## src/rtl/byte_serializer_pkg.sv

```systemverilog
// Shared PHY definitions: transmit/receive state encoding and the comma/idle fill value.
package byte_serializer_pkg;

   typedef enum logic [1:0] {
      S_RESET  = 2'd0,
      S_TRAIN  = 2'd1,
      S_ACTIVE = 2'd2
   } phy_state_e;

   localparam logic [7:0] IDLE_DEFAULT = 8'hBC;

endpackage

```

## src/rtl/byte_serializer.sv

```systemverilog
// Parallel-to-serial transmit stage: LSB-first bit stream with idle fill, post-reset
// training run and a one-entry holding register behind a valid/ready handshake.
module byte_serializer
   import byte_serializer_pkg::*;
#(
   parameter logic [7:0]  IDLE_BYTE   = IDLE_DEFAULT,
   parameter int unsigned TRAIN_BYTES = 4
) (
   input  logic       CLK,
   input  logic       reset,
   input  logic [7:0] data_in,
   input  logic       valid_in,
   output logic       ready_out,
   output logic       data_out,
   output logic       valid_out,
   output logic       byte_sync,
   output logic       idle_out
);

   localparam logic [3:0] TRAIN_LAST = 4'(TRAIN_BYTES);

   phy_state_e state_q, state_d;
   logic [7:0] sh_q, sh_d;
   logic [2:0] bit_cnt_q, bit_cnt_d;
   logic [3:0] train_cnt_q, train_cnt_d;
   logic [7:0] hold_q, hold_d;
   logic       hold_v_q, hold_v_d;
   logic       idle_q, idle_d;

   logic load_edge;
   logic active_load;
   logic xfer;

   assign load_edge   = (bit_cnt_q == 3'd7);
   // The last training load already follows the active rule, so data can follow without a gap.
   assign active_load = load_edge &&
                        ((state_q == S_ACTIVE) ||
                         ((state_q == S_TRAIN) && (train_cnt_q == TRAIN_LAST)));
   assign xfer        = valid_in & ready_out;

   always_ff @(posedge CLK) begin
      if (reset) begin
         state_q     <= S_RESET;
         sh_q        <= 8'h00;
         bit_cnt_q   <= 3'd0;
         train_cnt_q <= 4'd0;
         hold_q      <= 8'h00;
         hold_v_q    <= 1'b0;
         idle_q      <= 1'b0;
      end else begin
         state_q     <= state_d;
         sh_q        <= sh_d;
         bit_cnt_q   <= bit_cnt_d;
         train_cnt_q <= train_cnt_d;
         hold_q      <= hold_d;
         hold_v_q    <= hold_v_d;
         idle_q      <= idle_d;
      end
   end

   always_comb begin
      state_d     = state_q;
      sh_d        = sh_q;
      bit_cnt_d   = bit_cnt_q;
      train_cnt_d = train_cnt_q;
      hold_d      = hold_q;
      hold_v_d    = hold_v_q;
      idle_d      = idle_q;

      unique case (state_q)
         S_RESET: begin
            state_d     = S_TRAIN;
            sh_d        = IDLE_BYTE;
            bit_cnt_d   = 3'd0;
            train_cnt_d = 4'd1;
            idle_d      = 1'b1;
         end
         S_TRAIN, S_ACTIVE: begin
            if (load_edge) begin
               bit_cnt_d = 3'd0;
               if (active_load) begin
                  state_d = S_ACTIVE;
                  if (hold_v_q) begin
                     sh_d     = hold_q;
                     hold_v_d = 1'b0;
                     idle_d   = 1'b0;
                  end else begin
                     sh_d   = IDLE_BYTE;
                     idle_d = 1'b1;
                  end
               end else begin
                  sh_d        = IDLE_BYTE;
                  idle_d      = 1'b1;
                  train_cnt_d = train_cnt_q + 4'd1;
               end
            end else begin
               sh_d      = {1'b0, sh_q[7:1]};
               bit_cnt_d = bit_cnt_q + 3'd1;
            end
            // A transfer on a load edge refills hold after its old byte moved to sh.
            if (xfer) begin
               hold_d   = data_in;
               hold_v_d = 1'b1;
            end
         end
         default: state_d = S_RESET;
      endcase
   end

   always_comb begin
      valid_out = (state_q == S_TRAIN) || (state_q == S_ACTIVE);
      data_out  = sh_q[0];
      byte_sync = valid_out && (bit_cnt_q == 3'd0);
      idle_out  = idle_q;
      ready_out = (state_q == S_ACTIVE) && (!hold_v_q || load_edge);
   end

endmodule

```

## config.mk

```make
export PLATFORM = ihp-sg13g2
export DESIGN_NAME = byte_serializer
export DESIGN_NICKNAME = d
export VERILOG_FILES = /design/src/rtl/byte_serializer_pkg.sv /design/src/rtl/byte_serializer.sv
export SDC_FILE = /design/constraint.sdc
export NUM_CORES = 1
export LEC_CHECK = 0
export BUFFER_PORTS_ARGS = -buffer_cell sg13g2_buf_4
export CAP_MARGIN = 20
export CORE_UTILIZATION = 58
export CTS_CLUSTER_SIZE = 6
export DETAILED_ROUTE_END_ITERATION = 7
export PLACE_DENSITY = 0.81
export REMOVE_ABC_BUFFERS = 1
export SYNTH_ARGS = -nofsm -noshare
export SYNTH_HDL_FRONTEND = slang
export SYNTH_SLANG_ARGS = --single-unit
```

## constraint.sdc

```tcl
create_clock -name CLK -period 1.3 [get_ports CLK]
set_input_delay 0.13 -clock CLK [delete_from_list [all_inputs] [get_ports CLK]]
set_output_delay 0.13 -clock CLK [all_outputs]
set_load 0.02 [all_outputs]
```

==> reports/summary.txt <==
=================================================================================================
Final core area utilization                                                                 0.719
Status                                                                               complete, no violations
Startpoint of the most critical register-to-register path                            bit_cnt_q[1]
Relative area change from synthesis to final layout                                         16.9%
Overall via count from detail_route                                                          1175
Net Sw Frac                                                                                 0.150
Average instance area after synthesis                                                  17.0 sq um
CP required                                                                               1170 ps
Number of distinct library cell variants in the gate-level netlist after synthesis             31
Portion of the clock cycle consumed by the worst path in the final layout                   0.902
Most common library cell in the layout ignoring fill and taps                        sg13g2_tiehi
Critical path capture point                                                             byte_sync
Starting density of the core                                                                0.615
Class of the worst hold path                                                               in2reg
Net switching power figure                                                                 220 uW
Antenna Cells                                                                                   0
Tightest Pin Transition                                                                    225 ps
Dominant combinational cell family by area after synthesis                           simple AND/OR/NAND/NOR gates
Htree depth                                                                                     2
Total clock buffers created by CTS                                                              5
Number of instances in the placed design                                                      199
Maximum operating frequency                                                             0.853 GHz
Tap Count                                                                                       0
Routed WL                                                                                 4200 um
Final global-route overflow total                                                               0
Yosys Warn Count                                                                                1
Most used cells in the layout excluding fill and tap cells                           sg13g2_tiehi (27), sg13g2_dfrbpq_1 (25), sg13g2_nand2_1 (19)
Clk root buf                                                                         sg13g2_buf_2
Power per standard cell area                                                          477 nW/um^2
Number of nets at the end of the flow                                                         219
Setup violation total in the final timing report                                                0
Top_reg_cell synth                                                                   sg13g2_dfrbpq_1
Detailed-routing iteration count for the pre-antenna-repair pass                                4
Clock Path Buffers                                                                              2
Mapped Cells                                                                                  155
Share of the yosys chip area belonging to registers                                         0.502
Area of the die                                                                       10500 sq um
Part of the power in the clock network                                                      0.164
Cell breakdown of the critical path                                                  nand2b_2, nand2_1, inv_1, nor4_1, buf_4
Depth of the critical timing path with buffers and inverters included                           5
Horiz. Die Dim                                                                             102 um
Cell depth of the worst flop-to-flop path                                                       5
Largest net degree at the start of global routing                                               9
Critical Path Sink Type                                                              primary output
# Max-Cap Violations                                                                            0
Clock network latency to the later pin of the worst-skew pair                              210 ps
Cell area after synthesis                                                              2640 sq um
Initial antenna violation count                                                                 0
Share of cells above drive strength 1                                                       0.188
TritonCTS clock tree                                                                         done
Share of the synthesized area in compound gates (AO/OA/AOI/OAI)                             0.191
Worst Path Arrival                                                                        1040 ps
GR Util All Layers                                                                         0.0604
Leakage power total                                                                       89.5 nW
Placeable Area                                                                         4290 sq um
Share of synthesized area spent on multiplexers                                           0.00688
Number of placed I/O pins                                                                      16
Share of total power in sequential cells                                                    0.780
Routed wire per std cell                                                                  20.3 um
Max FO, Critical Path                                                                           8
Final sum of negative setup slack                                                            0 ps
Setup Skew                                                                                10.6 ps
Vert. Die Dim                                                                              102 um
R2R Setup Slk                                                                              240 ps
Pins over their slew limit                                                                      0
Category of the critical setup timing path                                                reg2out
Clk slew on worst S/H paths                                                                 70 ps
Pins over their fanout limit                                                                    0
Post-Route Hold Slack                                                                     77.2 ps
Fin cells                                                                                     207
Antenna Violating Nets Remaining                                                                0
Clk sink count                                                                                 27
Combinational group share of total power                                                    0.055
First-pass GRT wire length                                                                7060 um
Total Power                                                                               1.47 mW
Number of standard-cell rows in the floorplan                                                  17
Origin of the worst setup path                                                         state_q[1]
Post-synthesis register bit count                                                              27
Time the worst path needs with I/O delays and setup                                       1170 ps
Vias per std cell                                                                            5.68
Count of endpoints failing hold in the final timing report                                      0
Unrepaired setup endpoints after global routing                                             false
Max rail drop VDD                                                                       0.00402 V
Port Buf Inserts                                                                               15
Count of buffering cells on the critical path with inverters included                           2
Cell internal power dissipation                                                           1.25 mW
Initial DRC Count                                                                              81
Global placer's final weighted congestion                                                   0.472
Family with the most delay on the worst path                                         simple AND/OR/NAND/NOR gates
Startpoint type of the worst setup path                                                 flip-flop
Library cell contributing the largest single delay on the critical path              sg13g2_dfrbpq_2
Parity-gate share of the synthesized area counting xor and xnor cells                      0.0165
Basic-gate share of the synthesized area counting and, or, nand and nor cells               0.215
DRC violation count after routing                                                               0
Delay contributed by the slowest stage of the critical path                                230 ps
Via count of the first global-routing pass                                                   1238
End of the worst register-to-register path                                                sh_q[6]
Max transition margin                                                                       0.910
DP Wirelength                                                                             3300 um
=================================================================================================
## layer usage
metal	GRT usage	wire length (um)	part of all wire
Metal4	0.00513	118	0.028
Metal5	0	0	0
Metal3	0.0952	1920	0.46
Metal2	0.149	2160	0.51
## cell families (layout without fill, tap and decap cells)
kind of cell    Yosys count  after routing
flops                    27             27
compound gates           44             44
other cells               1             27
xor+xnor                  3              3
buf+inv                  19             45
simple gates             60             60
mux                       1              1
## worst min path at each step
stage | cells after the start | endpoint | startpoint | slack [ps]
2_1_floorplan | 1 | hold_q[0] | reset | 180
4_1_cts | 2 | hold_q[7] | reset | 70
5_1_grt | 2 | hold_q[7] | reset | 60
3_5_place_dp | 2 | sh_q[4] | sh_q[5] | 300
3_3_place_gp | 2 | sh_q[4] | sh_q[5] | 290
6_report | 2 | hold_q[7] | reset | 80
## layout make-up
| class | count | area, sq um |
|---|---|---|
| Clock buffer | 5 | 45.4 |
| Clock inverter | 1 | 5.44 |
| Fill cell | 202 | 1200 |
| Inverter | 12 | 65.3 |
| Multi-Input combinational cell | 108 | 1140 |
| Sequential cell | 27 | 1330 |
| Tie cell | 27 | 196 |
| Timing Repair Buffer | 27 | 305 |
## sequential cells by signal, indices dropped and copies added, names as in the netlist
name / cells
idle_out: 1
state_q: 2
hold_q: 8
sh_q: 8
bit_cnt_q: 3
train_cnt_q: 4
hold_v_q: 1
## worst register-to-register path, stage by stage, from the launching register on
cell             delay (ps)
sg13g2_dfrbpq_1         270
sg13g2_and3_1           240
sg13g2_buf_1            120
sg13g2_and3_1           130
sg13g2_o21ai_1           50
sg13g2_a221oi_1         130
## power by group through the flow
stage / clock (mW) / sequential (mW) / combinational, mW
finish: 0.242 / 1.15 / 0.0810
global route: 0.279 / 1.14 / 0.0902
CTS: 0.251 / 1.14 / 0.0792
detailed placement: 0 / 1.17 / 0.0789
global placement: 0 / 1.17 / 0.0767
floorplan: 0 / 1.17 / 0.0354
## per-stage QoR
| step | area [sq um] | worst slack, ps |
|---|---|---|
| after floorplan | 2720 | 198 |
| after global placement | 3010 | 291 |
| after detailed placement | 3010 | 263 |
| after CTS | 3060 | 17.9 |
| after global routing | 3080 | 3.51 |
| final | 3080 | 127 |
## Yosys cell counts, types with 2 or more instances
library cell / count / share of area
sg13g2_dfrbpq_1: 27 / 0.50
sg13g2_nand2_1: 19 / 0.052
sg13g2_a21oi_1: 12 / 0.041
sg13g2_inv_1: 12 / 0.025
sg13g2_o21ai_1: 12 / 0.041
sg13g2_a21oi_2: 10 / 0.055
sg13g2_nor3_1: 10 / 0.034
sg13g2_a221oi_1: 8 / 0.044
sg13g2_and3_1: 5 / 0.024
sg13g2_nor2_1: 4 / 0.011
sg13g2_and2_1: 3 / 0.010
sg13g2_nand2_2: 3 / 0.012
sg13g2_nand3_1: 3 / 0.010
sg13g2_a21o_1: 2 / 0.0096
sg13g2_buf_1: 2 / 0.0055
sg13g2_buf_2: 2 / 0.0069
sg13g2_buf_4: 2 / 0.011
sg13g2_nand2b_1: 2 / 0.0069
sg13g2_nand3b_1: 2 / 0.0096
sg13g2_nor2b_1: 2 / 0.0069
sg13g2_or4_1: 2 / 0.011
sg13g2_xor2_1: 2 / 0.011
## timing repair
item                       in CTS  in global routing
resized for setup               0                  3
setup endpoints to repair       0                  2
setup buffers                   0                  2
hold buffers                    0                  0
Power figures use the tool's default switching activity.
